$ cat src/rtl/dsp_fifo_pkg.sv
// Shared definitions for the DSP-side FIFOs: width helpers, default
// thresholds and the default {A,B} lane-pair entry layout.
package dsp_fifo_pkg;

  localparam int DEF_AWIDTH    = 18;
  localparam int DEF_BWIDTH    = 25;
  localparam int DEF_DEPTH     = 32;
  localparam int DEF_AE_THRESH = 4;
  // almost_full defaults to this many entries below DEPTH
  localparam int DEF_AF_MARGIN = 4;

  // Pointer width: enough bits to address every entry, never zero.
  function automatic int ptr_width(input int depth);
    return (depth > 1) ? $clog2(depth) : 1;
  endfunction

  // Occupancy width: one extra bit so that count == DEPTH is representable.
  function automatic int count_width(input int depth);
    return ptr_width(depth) + 1;
  endfunction

  // Lane A sits in the upper bits, lane B in the lower bits of one entry.
  typedef struct packed {
    logic [DEF_AWIDTH-1:0] a;
    logic [DEF_BWIDTH-1:0] b;
  } entry_t;

endpackage

$ cat src/rtl/sync_fifo_ext_if.sv
// Handshake and status bundle of the dual-lane FIFO. The producer/consumer
// side uses the master modport, the FIFO itself the slave modport.
interface sync_fifo_ext_if
  import dsp_fifo_pkg::*;
#(
  parameter int AWIDTH = DEF_AWIDTH,
  parameter int BWIDTH = DEF_BWIDTH,
  parameter int DEPTH  = DEF_DEPTH
);
  localparam int CW = count_width(DEPTH);

  logic              flush;
  logic              wr_en;
  logic              rd_en;
  logic [AWIDTH-1:0] a_in;
  logic [BWIDTH-1:0] b_in;
  logic [AWIDTH-1:0] a_out;
  logic [BWIDTH-1:0] b_out;
  logic              empty;
  logic              full;
  logic              almost_empty;
  logic              almost_full;
  logic [CW-1:0]     count;
  logic              overflow;
  logic              underflow;

  modport master (
    output flush, wr_en, rd_en, a_in, b_in,
    input  a_out, b_out, empty, full, almost_empty, almost_full,
           count, overflow, underflow
  );

  modport slave (
    input  flush, wr_en, rd_en, a_in, b_in,
    output a_out, b_out, empty, full, almost_empty, almost_full,
           count, overflow, underflow
  );

endinterface

$ cat src/rtl/fifo_ram.sv
// Simple dual-port storage: one synchronous write port, one asynchronous
// read port. Contents are plain data and are never reset.
module fifo_ram
  import dsp_fifo_pkg::*;
#(
  parameter int WIDTH = DEF_AWIDTH + DEF_BWIDTH,
  parameter int DEPTH = DEF_DEPTH
) (
  input  logic                        clk,
  input  logic                        we,
  input  logic [ptr_width(DEPTH)-1:0] waddr,
  input  logic [WIDTH-1:0]            wdata,
  input  logic [ptr_width(DEPTH)-1:0] raddr,
  output logic [WIDTH-1:0]            rdata
);

  logic [WIDTH-1:0] mem [DEPTH];

  // Store the incoming entry at the write pointer
  always_ff @(posedge clk) begin
    if (we) mem[waddr] <= wdata;
  end

  assign rdata = mem[raddr];

endmodule

$ cat src/rtl/sync_fifo_ext.sv
// Dual-lane synchronous FIFO between the DSP front end and the FIR chain.
// Registered count is the single source of truth; every status flag is a
// decode of it, so no request input reaches an output combinationally.
module sync_fifo_ext
  import dsp_fifo_pkg::*;
#(
  parameter int AWIDTH    = DEF_AWIDTH,
  parameter int BWIDTH    = DEF_BWIDTH,
  parameter int DEPTH     = DEF_DEPTH,
  parameter int FWFT      = 0,
  parameter int AF_THRESH = DEPTH - DEF_AF_MARGIN,
  parameter int AE_THRESH = DEF_AE_THRESH
) (
  input  logic             clk,
  input  logic             rst,
  sync_fifo_ext_if.slave   bus
);

  localparam int PW = ptr_width(DEPTH);
  localparam int CW = count_width(DEPTH);
  localparam int EW = AWIDTH + BWIDTH;

  localparam logic [CW-1:0] DEPTH_C = CW'(DEPTH);
  localparam logic [CW-1:0] AF_C    = CW'(AF_THRESH);
  localparam logic [CW-1:0] AE_C    = CW'(AE_THRESH);

  // Parameter sanity, caught at elaboration
  if (DEPTH < 4 || (DEPTH & (DEPTH - 1)) != 0) begin : g_chk_depth
    $error("sync_fifo_ext: DEPTH must be a power of two and at least 4");
  end
  if (AF_THRESH < 1 || AF_THRESH > DEPTH) begin : g_chk_af
    $error("sync_fifo_ext: AF_THRESH must lie in 1..DEPTH");
  end
  if (AE_THRESH < 0 || AE_THRESH > DEPTH - 1) begin : g_chk_ae
    $error("sync_fifo_ext: AE_THRESH must lie in 0..DEPTH-1");
  end
  if (FWFT != 0 && FWFT != 1) begin : g_chk_fwft
    $error("sync_fifo_ext: FWFT must be 0 or 1");
  end

  // Parameterised widths need a module-local copy of the lane-pair layout
  typedef struct packed {
    logic [AWIDTH-1:0] a;
    logic [BWIDTH-1:0] b;
  } lane_pair_t;

  logic [PW-1:0] wr_ptr;
  logic [PW-1:0] rd_ptr;
  logic [CW-1:0] count_r;
  logic          ovf_r;
  logic          unf_r;
  logic          empty_w;
  logic          full_w;
  logic          wr_acc;
  logic          rd_acc;
  lane_pair_t    wr_e;
  lane_pair_t    rd_e;
  logic [EW-1:0] rdata_w;

  assign empty_w = (count_r == '0);
  assign full_w  = (count_r == DEPTH_C);

  // Flush wins over both requests; a write on full is rejected even when a
  // read is accepted in the same cycle.
  assign wr_acc = bus.wr_en && !full_w  && !bus.flush;
  assign rd_acc = bus.rd_en && !empty_w && !bus.flush;

  assign wr_e.a = bus.a_in;
  assign wr_e.b = bus.b_in;
  assign rd_e   = rdata_w;

  fifo_ram #(
    .WIDTH (EW),
    .DEPTH (DEPTH)
  ) u_ram (
    .clk   (clk),
    .we    (wr_acc),
    .waddr (wr_ptr),
    .wdata (wr_e),
    .raddr (rd_ptr),
    .rdata (rdata_w)
  );

  // Pointer and occupancy bookkeeping
  always_ff @(posedge clk or posedge rst) begin
    if (rst) begin
      wr_ptr  <= '0;
      rd_ptr  <= '0;
      count_r <= '0;
    end else if (bus.flush) begin
      wr_ptr  <= '0;
      rd_ptr  <= '0;
      count_r <= '0;
    end else begin
      if (wr_acc) wr_ptr <= wr_ptr + PW'(1);
      if (rd_acc) rd_ptr <= rd_ptr + PW'(1);
      case ({wr_acc, rd_acc})
        2'b10:   count_r <= count_r + CW'(1);
        2'b01:   count_r <= count_r - CW'(1);
        default: count_r <= count_r;
      endcase
    end
  end

  // Sticky error flags, cleared only by reset or flush
  always_ff @(posedge clk or posedge rst) begin
    if (rst) begin
      ovf_r <= 1'b0;
      unf_r <= 1'b0;
    end else if (bus.flush) begin
      ovf_r <= 1'b0;
      unf_r <= 1'b0;
    end else begin
      if (bus.wr_en && full_w)  ovf_r <= 1'b1;
      if (bus.rd_en && empty_w) unf_r <= 1'b1;
    end
  end

  if (FWFT != 0) begin : g_fwft
    // Head of queue is always on the outputs; meaningless while empty
    assign bus.a_out = rd_e.a;
    assign bus.b_out = rd_e.b;
  end else begin : g_regd
    logic [AWIDTH-1:0] a_q;
    logic [BWIDTH-1:0] b_q;

    // Capture the head on an accepted read, hold otherwise (flush included)
    always_ff @(posedge clk or posedge rst) begin
      if (rst) begin
        a_q <= '0;
        b_q <= '0;
      end else if (rd_acc) begin
        a_q <= rd_e.a;
        b_q <= rd_e.b;
      end
    end

    assign bus.a_out = a_q;
    assign bus.b_out = b_q;
  end

  assign bus.count        = count_r;
  assign bus.empty        = empty_w;
  assign bus.full         = full_w;
  assign bus.almost_empty = (count_r <= AE_C);
  assign bus.almost_full  = (count_r >= AF_C);
  assign bus.overflow     = ovf_r;
  assign bus.underflow    = unf_r;

endmodule

$ cat src/flat_wrapper.sv
// flat-port wrapper written by rule: the top's interface ports become plain ports
module sync_fifo_ext_flat import dsp_fifo_pkg::*;
#(
  parameter int AWIDTH    = DEF_AWIDTH,
  parameter int BWIDTH    = DEF_BWIDTH,
  parameter int DEPTH     = DEF_DEPTH,
  parameter int FWFT      = 0,
  parameter int AF_THRESH = DEPTH - DEF_AF_MARGIN,
  parameter int AE_THRESH = DEF_AE_THRESH
)
  (clk, rst, bus_flush, bus_wr_en, bus_rd_en, bus_a_in, bus_b_in, bus_a_out, bus_b_out, bus_empty, bus_full, bus_almost_empty, bus_almost_full, bus_count, bus_overflow, bus_underflow);
  sync_fifo_ext_if #(.AWIDTH(AWIDTH), .BWIDTH(BWIDTH), .DEPTH(DEPTH)) bus_i ();
  input  logic clk;
  input  logic rst;
  input wire logic [$bits(bus_i.flush)-1:0] bus_flush;
  input wire logic [$bits(bus_i.wr_en)-1:0] bus_wr_en;
  input wire logic [$bits(bus_i.rd_en)-1:0] bus_rd_en;
  input wire logic [$bits(bus_i.a_in)-1:0] bus_a_in;
  input wire logic [$bits(bus_i.b_in)-1:0] bus_b_in;
  output wire logic [$bits(bus_i.a_out)-1:0] bus_a_out;
  output wire logic [$bits(bus_i.b_out)-1:0] bus_b_out;
  output wire logic [$bits(bus_i.empty)-1:0] bus_empty;
  output wire logic [$bits(bus_i.full)-1:0] bus_full;
  output wire logic [$bits(bus_i.almost_empty)-1:0] bus_almost_empty;
  output wire logic [$bits(bus_i.almost_full)-1:0] bus_almost_full;
  output wire logic [$bits(bus_i.count)-1:0] bus_count;
  output wire logic [$bits(bus_i.overflow)-1:0] bus_overflow;
  output wire logic [$bits(bus_i.underflow)-1:0] bus_underflow;
  assign bus_i.flush = bus_flush;
  assign bus_i.wr_en = bus_wr_en;
  assign bus_i.rd_en = bus_rd_en;
  assign bus_i.a_in = bus_a_in;
  assign bus_i.b_in = bus_b_in;
  assign bus_a_out = bus_i.a_out;
  assign bus_b_out = bus_i.b_out;
  assign bus_empty = bus_i.empty;
  assign bus_full = bus_i.full;
  assign bus_almost_empty = bus_i.almost_empty;
  assign bus_almost_full = bus_i.almost_full;
  assign bus_count = bus_i.count;
  assign bus_overflow = bus_i.overflow;
  assign bus_underflow = bus_i.underflow;
  sync_fifo_ext #(.AWIDTH(AWIDTH), .BWIDTH(BWIDTH), .DEPTH(DEPTH), .FWFT(FWFT), .AF_THRESH(AF_THRESH), .AE_THRESH(AE_THRESH)) u_core (.clk(clk), .rst(rst), .bus(bus_i));
endmodule
$ cat config.mk
export PLATFORM = ihp-sg13g2
export DESIGN_NAME = sync_fifo_ext_flat
export DESIGN_NICKNAME = d
export VERILOG_FILES = /design/src/rtl/dsp_fifo_pkg.sv /design/src/rtl/sync_fifo_ext_if.sv /design/src/rtl/fifo_ram.sv /design/src/rtl/sync_fifo_ext.sv /design/src/flat_wrapper.sv
export SDC_FILE = /design/constraint.sdc
export NUM_CORES = 1
export LEC_CHECK = 0
export ABC_AREA = 1
export BUFFER_PORTS_ARGS = -buffer_cell sg13g2_buf_1
export CAP_MARGIN = 20
export CELL_PAD_IN_SITES_DETAIL_PLACEMENT = 2
export CELL_PAD_IN_SITES_GLOBAL_PLACEMENT = 2
export CORE_AREA = 17 17 693 696
export DETAILED_ROUTE_END_ITERATION = 10
export DIE_AREA = 0 0 710 713
export GPL_TIMING_DRIVEN = 0
export PLACE_DENSITY = 0.53
export RECOVER_POWER = 50
export SLEW_MARGIN = 5
export SYNTH_ARGS = -nofsm -noshare
export SYNTH_HDL_FRONTEND = slang
export SYNTH_SLANG_ARGS = --single-unit
$ cat constraint.sdc
create_clock -name clk -period 2 [get_ports clk]
set_clock_uncertainty 0.1 [all_clocks]
set_input_delay 0.1 -clock clk [delete_from_list [all_inputs] [get_ports clk]]
set_output_delay 0.1 -clock clk [all_outputs]
set_load 0.005 [all_outputs]
==> results.sh, run 1 <==
export IMPL_vias_per_cell=6.97
export IMPL_hp_class="input port to flop"
export IMPL_worst_slack_ns=-0.646
export IMPL_portBuffers=101
export IMPL_drv_fanout=14
export IMPL_num_rows=179
export IMPL_p_comb_frac=0.281
export IMPL_pin_count=103
export IMPL_crit_type="flop to flop"
export IMPL_finalNetCount=10307
export IMPL_track_usage=0.196
export IMPL_htreeDepth=5
export IMPL_p_per_area_nw_per_um2=551
export IMPL_fp_dieW_um=710
export IMPL_rsz0062_at_grt="yes"
export IMPL_netlist_instances=7284
export IMPL_clk_latency_ns=0.48
export IMPL_p_seq_frac=0.433
export IMPL_cellLeakagePower_uw=18.7
export IMPL_hold_ws_ns=0.178
export IMPL_sw_frac_of_total=0.296
export IMPL_ys_seq_elements=1437
export IMPL_cp_arrival_ns=2.89
export IMPL_grt_pass1_wl_mm=960
export IMPL_first_iter_violations=8963
export IMPL_cts_made_buffers=229
export IMPL_initial_core_util=0.269
export IMPL_die_area_um2=506000
export IMPL_internal_power_uw=69000
export IMPL_critPathRequiredTime_ns=2.24
export IMPL_antenna_left=0
export IMPL_die_h_um=713
export IMPL_irDropWorstVdd_mv=23.2
export IMPL_cp_max_fo=5
export IMPL_pre_cts_ws_ns=-3.38
export IMPL_fin_cells=10339
export IMPL_relSlewSlack=0.679
export IMPL_cts_tree="done"
export IMPL_cts_num_sinks=1437
export IMPL_p_sw_uw=28900
export IMPL_post_route_min_period_ns=2.65
export IMPL_antenna_found_initial=93
export IMPL_area_growth_pct=44.5
export IMPL_syn_area_per_cell_um2=16.9
export IMPL_wire_per_inst_um=77.7
export IMPL_cts_buffer_depth=4
export IMPL_coreArea_um2=457000
export IMPL_yosysWarnings=1
export IMPL_finalCritPeriodShare=1.32
export IMPL_first_global_vias=67227
export IMPL_clk_pin_slew_ns=0.03
export IMPL_dp_cells=9509
export IMPL_wl_mm=803
export IMPL_dp_hpwl_mm=644
export IMPL_clockPowerShare=0.286
export IMPL_synthDistinctLibCells=35
export IMPL_start_kind="flop"
export IMPL_drive_above_1_share=0.172
export IMPL_hold_viol_final=0
export IMPL_seq_area_um2=70400
export IMPL_grt_max_degree=17
export IMPL_violations="fanout limit, setup timing"
export IMPL_root_buffer="buf_16"
export IMPL_multi_input_area_um2=42700
export IMPL_drc=0
export IMPL_synth_cell_area_um2=123000
export IMPL_gp_congestion=0.511
export IMPL_first_pass_iters=5
export IMPL_final_max_slew_violation_count=0
export IMPL_via_count=72051
export IMPL_taps=0
export IMPL_seq_area_frac_synth=0.572
export IMPL_max_cap_viol_count=0
export IMPL_end_kind="flop"
export IMPL_status="complete, but fails checks"
export IMPL_finalSetupViolCount=1384
export IMPL_nFillCells=29713
export IMPL_max_freq_ghz=0.378
export IMPL_worstMarginPinSlew_ns=0.806
export IMPL_grt_overflow_total=0
==> sequential cells by signal, indices dropped and copies added (netlist names) <==
| name | flops |
|---|---|
| u_core.bus.underflow | 1 |
| u_core.bus.a_out | 18 |
| u_core.bus.b_out | 25 |
| u_core.bus.overflow | 1 |
| u_core.bus.count | 6 |
| u_core.wr_ptr | 5 |
| u_core.rd_ptr | 5 |
| u_core.u_ram.mem | 1376 |
==> cells in the mapped netlist <==
| cell type | number | area (um^2) |
|---|---|---|
| and2_1 | 6 | 54.4 |
| inv_4 | 1 | 10.9 |
| nor3_2 | 7 | 114 |
| nand3b_1 | 5 | 63.5 |
| mux2_1 | 35 | 635 |
| nor3_1 | 24 | 218 |
| nor2b_1 | 52 | 472 |
| nand4_1 | 15 | 163 |
| a22oi_1 | 146 | 1580 |
| a21oi_2 | 1 | 14.5 |
| buf_4 | 176 | 2550 |
| inv_2 | 1 | 7.26 |
| buf_1 | 257 | 1870 |
| or4_1 | 1 | 14.5 |
| nand3_1 | 320 | 2900 |
| nand2_2 | 5 | 54.4 |
| nand2_1 | 1629 | 11800 |
| nor2b_2 | 2 | 25.4 |
| dfrbpq_1 | 1437 | 70400 |
| nand2b_1 | 187 | 1700 |
| xnor2_1 | 3 | 43.5 |
| tiehi | 1 | 7.26 |
| buf_2 | 169 | 1530 |
| and4_1 | 1 | 14.5 |
| o21ai_1 | 1688 | 15300 |
| nor2_2 | 7 | 76.2 |
| a221oi_1 | 98 | 1420 |
| nor2_1 | 85 | 617 |
| a21o_1 | 31 | 394 |
| inv_1 | 299 | 1630 |
| and3_1 | 2 | 25.4 |
| nand2b_2 | 1 | 14.5 |
| buf_8 | 128 | 3020 |
| a21oi_1 | 452 | 4100 |
| nor4_1 | 12 | 131 |
==> layout make-up <==
type,instances,share of cell area
diodes,69,0.00211
plain buffers,709,0.0861
clock buffers,242,0.0616
inverters,301,0.00996
multi-input cells,4815,0.240
flip-flops and latches,1437,0.396
tie cells,1376,0.0562
repair buffers,1390,0.148
==> per-stage QoR <==
stage / area, um^2 / power, uW / utilization / setup TNS, ns
after floorplan: 133000 / 47500 / - / 0
after global placement: 134000 / 58200 / 0.293 / -282.64
after detailed placement: 140000 / 61200 / 0.307 / -1007.03
after CTS: 166000 / 95200 / 0.363 / -380.76
after global routing: 177000 / 99000 / 0.388 / -444.86
final: 178000 / 97900 / 0.389 / -233.40
==> power groups by stage <==
| stage | Clock [uW] | Sequential (uW) | Combinational (uW) |
|---|---|---|---|
| 2_1_floorplan | 0 | 42200 | 5350 |
| 3_5_place_dp | 0 | 42600 | 18600 |
| 4_1_cts | 27600 | 42300 | 25300 |
| 5_1_grt | 28700 | 42500 | 27800 |
| 3_3_place_gp | 0 | 42600 | 15600 |
| 6_report | 28000 | 42400 | 27500 |
==> cells in the final DEF, fill, tap and decap left out, drive strengths merged <==
| master | instances |
|---|---|
| a21o | 31 |
| a21oi | 453 |
| a221oi | 98 |
| a22oi | 146 |
| and2 | 6 |
| and3 | 2 |
| and4 | 1 |
| antennanp | 69 |
| buf | 2292 |
| dfrbpq | 1437 |
| dlygate4sd3 | 49 |
| inv | 301 |
| mux2 | 35 |
| nand2 | 1634 |
| nand2b | 188 |
| nand3 | 320 |
| nand3b | 5 |
| nand4 | 15 |
| nor2 | 92 |
| nor2b | 54 |
| nor3 | 31 |
| nor4 | 12 |
| o21ai | 1688 |
| or4 | 1 |
| tiehi | 1376 |
| xnor2 | 3 |
==> repair_timing <==
action,4_1_cts,5_1_grt
endpoints found under the setup margin,1423,1412
hold endpoints to repair,267,0
pin swaps,215,210
setup buffers,224,284
gates resized for setup,1517,1133
hold buffers,49,0
==> logic make-up after synthesis <==
family / share of synthesized area
flip-flops: 0.572
other: 0.0000590
AND/OR/NAND/NOR: 0.150
AO/OA/AOI/OAI: 0.186
XOR/XNOR: 0.000354
multiplexers: 0.00516
buffers and inverters: 0.0863
==> worst max-delay path, cell delays in order, from the launching register on <==
cell	delay, ns
dfrbpq_2	0.25
buf_1	0.11
nand2_2	0.14
buf_8	0.13
buf_16	0.08
buf_16	0.08
buf_16	0.07
buf_16	0.08
buf_8	0.09
buf_16	0.08
buf_1	0.08
buf_8	0.11
nor2b_2	0.07
a221oi_1	0.07
a221oi_1	0.67
nor3_1	0.14
o21ai_1	0.11
==> worst paths after layout <==
| path | start | endpoint | slack [ns] | cells past startpoint |
|---|---|---|---|---|
| min in group asynchronous | rst | u_core.bus.count[5] | 0.19 | 3 |
| max | u_core.rd_ptr[0] | u_core.bus.b_out[24] | -0.65 | 16 |
| max reg2reg | u_core.rd_ptr[0] | u_core.bus.b_out[24] | -0.65 | 16 |
| max in group asynchronous | rst | u_core.bus.b_out[8] | 0.33 | 7 |
| min | bus_a_in[3] | u_core.u_ram.mem[1][28] | 0.18 | 4 |
| min reg2reg | u_core.u_ram.mem[9][19] | u_core.u_ram.mem[9][19] | 0.19 | 2 |
==> routing by layer <==
| metal | vias to the layer above | routed length, um | share of wire | global-route usage |
|---|---|---|---|---|
| Metal1 | 30565 | - | - | - |
| Metal2 | 36636 | 330000 | 0.41 | 0.396 |
| Metal3 | 4416 | 384000 | 0.48 | 0.345 |
| Metal4 | 434 | 74300 | 0.093 | 0.0350 |
| Metal5 | - | 15100 | 0.019 | 0.0118 |
(Power assumes the default switching activity.)
==> run 2: changes to the inputs <==
--- a/config.mk
+++ b/config.mk
@@ -10,13 +10,14 @@
 export CAP_MARGIN = 20
 export CELL_PAD_IN_SITES_DETAIL_PLACEMENT = 2
 export CELL_PAD_IN_SITES_GLOBAL_PLACEMENT = 2
-export CORE_AREA = 17 17 693 696
+export CORE_AREA = 17 17 730 733
 export DETAILED_ROUTE_END_ITERATION = 10
-export DIE_AREA = 0 0 710 713
+export DIE_AREA = 0 0 747 750
 export GPL_TIMING_DRIVEN = 0
 export PLACE_DENSITY = 0.53
 export RECOVER_POWER = 50
 export SLEW_MARGIN = 5
 export SYNTH_ARGS = -nofsm -noshare
 export SYNTH_HDL_FRONTEND = slang
+export SYNTH_HIERARCHICAL = 1
 export SYNTH_SLANG_ARGS = --single-unit
==> run 2 against run 1 <==
Sequential share of layout area decreased by 2.2 points; wire length decreased by 5.2%; area after synthesis increased by 11%; largest cell class unchanged; non-clock buffer count increased by 115; final area increased by 6.0%; critical path type unchanged; the run still ends with fanout limit, setup timing unresolved; final cell count increased by 11%; register-to-register slack improved by 0.37 ns.
==> results.sh, run 2 <==
export IMPL_drive_above_1_share=0.164
export IMPL_worstMarginPinSlew_ns=0.622
export IMPL_clockPowerShare=0.287
export IMPL_finalNetCount=11472
export IMPL_rsz0062_at_grt="yes"
export IMPL_synth_comb_area_leader="simple AND/OR/NAND/NOR gates"
export IMPL_synth_compound_area_share=0.101
export IMPL_wire_per_inst_um=66.3
export IMPL_area_growth_pct=37.7
export IMPL_track_usage=0.168
export IMPL_post_route_min_period_ns=2.28
export IMPL_p_total_uw=95700
export IMPL_cellLeakagePower_uw=21.1
export IMPL_min_from="u_core/u_ram/mem[1][26]"
export IMPL_hold_viol_final=0
export IMPL_crit_type="flop to flop"
export IMPL_final_max_slew_violation_count=0
export IMPL_coreArea_um2=506000
export IMPL_finalCritPeriodShare=1.14
export IMPL_crit_family="buffers and inverters"
export IMPL_dp_hpwl_mm=618
export IMPL_fp_dieW_um=747
export IMPL_reg2regPathDepth=15
export IMPL_route_metal3_wl_mm=359
export IMPL_final_cell_area_um2=188000
export IMPL_reg2reg_slack_ns=-0.28
export IMPL_yosys_area_share_xor_xnor=0.000318
export IMPL_max_cap_viol_count=0
export IMPL_crit_top_cell="buf_16"
export IMPL_layout_commonest_cell="nand2_1"
export IMPL_cts_num_sinks=1437
export IMPL_die_h_um=750
export IMPL_top_layer="Metal5"
export IMPL_status="complete, but fails checks"
export IMPL_p_comb_frac=0.266
export IMPL_metal2Wirelength_mm=339
export IMPL_ys_top_cells_by_count="2673 x nand2_1, 1437 x dfrbpq_1, 1399 x o21ai_1"
export IMPL_grt_pass1_wl_mm=930
export IMPL_clk_latency_ns=0.45
export IMPL_portBuffers=102
export IMPL_p_per_area_nw_per_um2=508
export IMPL_ys_seq_elements=1437
export IMPL_cts_tree="done"
export IMPL_vias_per_cell=6.34
export IMPL_min_to="u_core/u_ram/mem[1][26]"
export IMPL_r2r_start="u_core/rd_ptr[1]"
export IMPL_slowest_stage="dfrbpq_2"
export IMPL_num_rows=188
export IMPL_netlist_instances=8379
export IMPL_hold_depth=2
export IMPL_netlist_top_cells_area="dfrbpq_1 51%, nand2_1 14%, o21ai_1 9.3%"
export IMPL_max_freq_ghz=0.439
export IMPL_cp_max_fo=8
export IMPL_pin_count=103
export IMPL_synthDistinctLibCells=30
export IMPL_start_kind="flop"
export IMPL_drv_fanout=7
export IMPL_p_seq_frac=0.448
export IMPL_cts_made_buffers=221
export IMPL_first_global_vias=69776
export IMPL_drc=0
export IMPL_seq_area_frac_synth=0.514
export IMPL_die_area_um2=560000
export IMPL_gp_congestion=0.489
export IMPL_end_kind="flop"
export IMPL_relSlewSlack=0.752
export IMPL_violations="fanout limit, setup timing"
export IMPL_yosys_area_share_simple=0.249
export IMPL_largest_register_ffs=1376
export IMPL_first_pass_iters=8
export IMPL_clk_pin_slew_ns=0.03
export IMPL_largest_register="u_core/u_ram/mem"
export IMPL_layout_common_cells="2536 x nand2_1, 1432 x dfrbpq_1, 1399 x o21ai_1"
export IMPL_finalSetupViolCount=765
export IMPL_hold_ws_ns=0.186
export IMPL_p_sw_uw=27500
export IMPL_first_iter_violations=7264
export IMPL_htreeDepth=5
export IMPL_worst_slack_ns=-0.277
export IMPL_dpl_cell_area_um2=153000
export IMPL_via_count=72792
export IMPL_synthMuxAreaShare=0.00570
export IMPL_cts_buffer_depth=4
export IMPL_wl_mm=761
export IMPL_initial_core_util=0.270
export IMPL_wl_metal4_mm=57.6
export IMPL_irDropWorstVdd_mv=36.3
export IMPL_critPathRequiredTime_ns=2.22
export IMPL_taps=0
export IMPL_cp_arrival_ns=2.50
export IMPL_synth_top_area_share=0.514
export IMPL_antenna_left=0
export IMPL_syn_area_per_cell_um2=16.3
export IMPL_grt_max_degree=9
export IMPL_root_buffer="buf_16"
export IMPL_path_cells="buf_16 > buf_16 > inv_16 > buf_16 > buf_16 > buf_8 > buf_16 > buf_2 > buf_4 > buf_4 > nand3_1 > nand2_1 > nand2_1 > nand2_2 > mux2_1"
export IMPL_reg2reg_to="u_core/bus.b_out[24]"
export IMPL_synth_ff_type="dfrbpq_1"
export IMPL_hp_class="flop to flop"
export IMPL_worst_path_buf_inv=10
export IMPL_cpPeakStageDelay_ns=0.20
export IMPL_yosys_cell_count_top_type="nand2_1"
export IMPL_antenna_found_initial=99
export IMPL_yosysWarnings=5
export IMPL_internal_power_uw=68200
export IMPL_synth_largest_area_cell="dfrbpq_1"
export IMPL_synth_cell_area_um2=137000
export IMPL_grt_overflow_total=0
export IMPL_sw_frac_of_total=0.287
## run 2: power groups by stage
stage / clock network (uW) / logic [uW] / registers (uW)
after floorplan: 0 / 8130 / 42900
after CTS: 27200 / 23800 / 42800
final: 27400 / 25400 / 42800
after global placement: 0 / 18100 / 43100
after detailed placement: 0 / 20400 / 43200
after global routing: 28300 / 26700 / 43000
## run 2: layer usage
metal / vias to the layer above / GRT usage
Metal1: 33277 / -
Metal2: 36151 / 0.365
Metal3: 3160 / 0.294
Metal4: 204 / 0.0188
Metal5: - / 0.00127
## run 2: worst max-delay path by stage
stage | cells after the start | slack [ns] | start | end
after floorplan | 1 | 0.52 | rst | u_core/bus.a_out[0]
final | 15 | -0.28 | u_core/rd_ptr[1] | u_core/bus.b_out[24]
after global routing | 13 | -0.39 | u_core/rd_ptr[0] | u_core/bus.b_out[22]
after CTS | 14 | -0.32 | u_core/rd_ptr[2] | u_core/bus.b_out[22]
after global placement | 2 | -0.66 | rst | u_core/bus.a_out[15]
after detailed placement | 15 | -2.23 | u_core/rd_ptr[2] | u_core/bus.a_out[4]
## run 2: area by class of cell
class                           instances  area (um^2)
Fill cell                           33697       318000
Multi-Input combinational cell       5834        49400
Tie cell                             1376         9990
Antenna cell                           44          240
Clock buffer                          234        10600
Inverter                              340         1970
Timing Repair Buffer                 1466        27500
Buffer                                748        18300
Sequential cell                      1437        70400
## run 2: cells by family after synthesis
| kind of cell | count (synthesis) |
|---|---|
| buf+inv | 1107 |
| flops | 1437 |
| simple gates | 4266 |
| xor+xnor | 3 |
| other cells | 1 |
| mux | 43 |
| compound gates | 1522 |
## run 2: what timing repair did
| action | CTS | global route |
|---|---|---|
| gates resized for setup | 1256 | 952 |
| pin swaps | 262 | 221 |
| setup endpoints to repair | 1422 | 1321 |
| setup buffers | 191 | 424 |
| hold endpoints to repair | 264 | 0 |
| hold buffers | 50 | 0 |
## run 2: worst reg2reg max path, delay by kind of cell, from the launching register on
| family | cells | stage delay (ns) |
|---|---|---|
| buffers and inverters | 10 | 1.11 |
| flip-flops | 1 | 0.20 |
| multiplexers | 1 | 0.15 |
| AND/OR/NAND/NOR | 4 | 0.60 |
## run 2: metrics by stage
step           setup slack, ns   util  TNS (ns)  instances
6_report                -0.277  0.372    -43.61      11479
5_1_grt                 -0.391  0.372   -257.62      11443
4_1_cts                 -0.318  0.347   -134.67      11043
3_5_place_dp             -2.23  0.303  -1238.56      10587
3_3_place_gp            -0.659  0.291   -227.74       9856
2_1_floorplan            0.519      -         0       9754
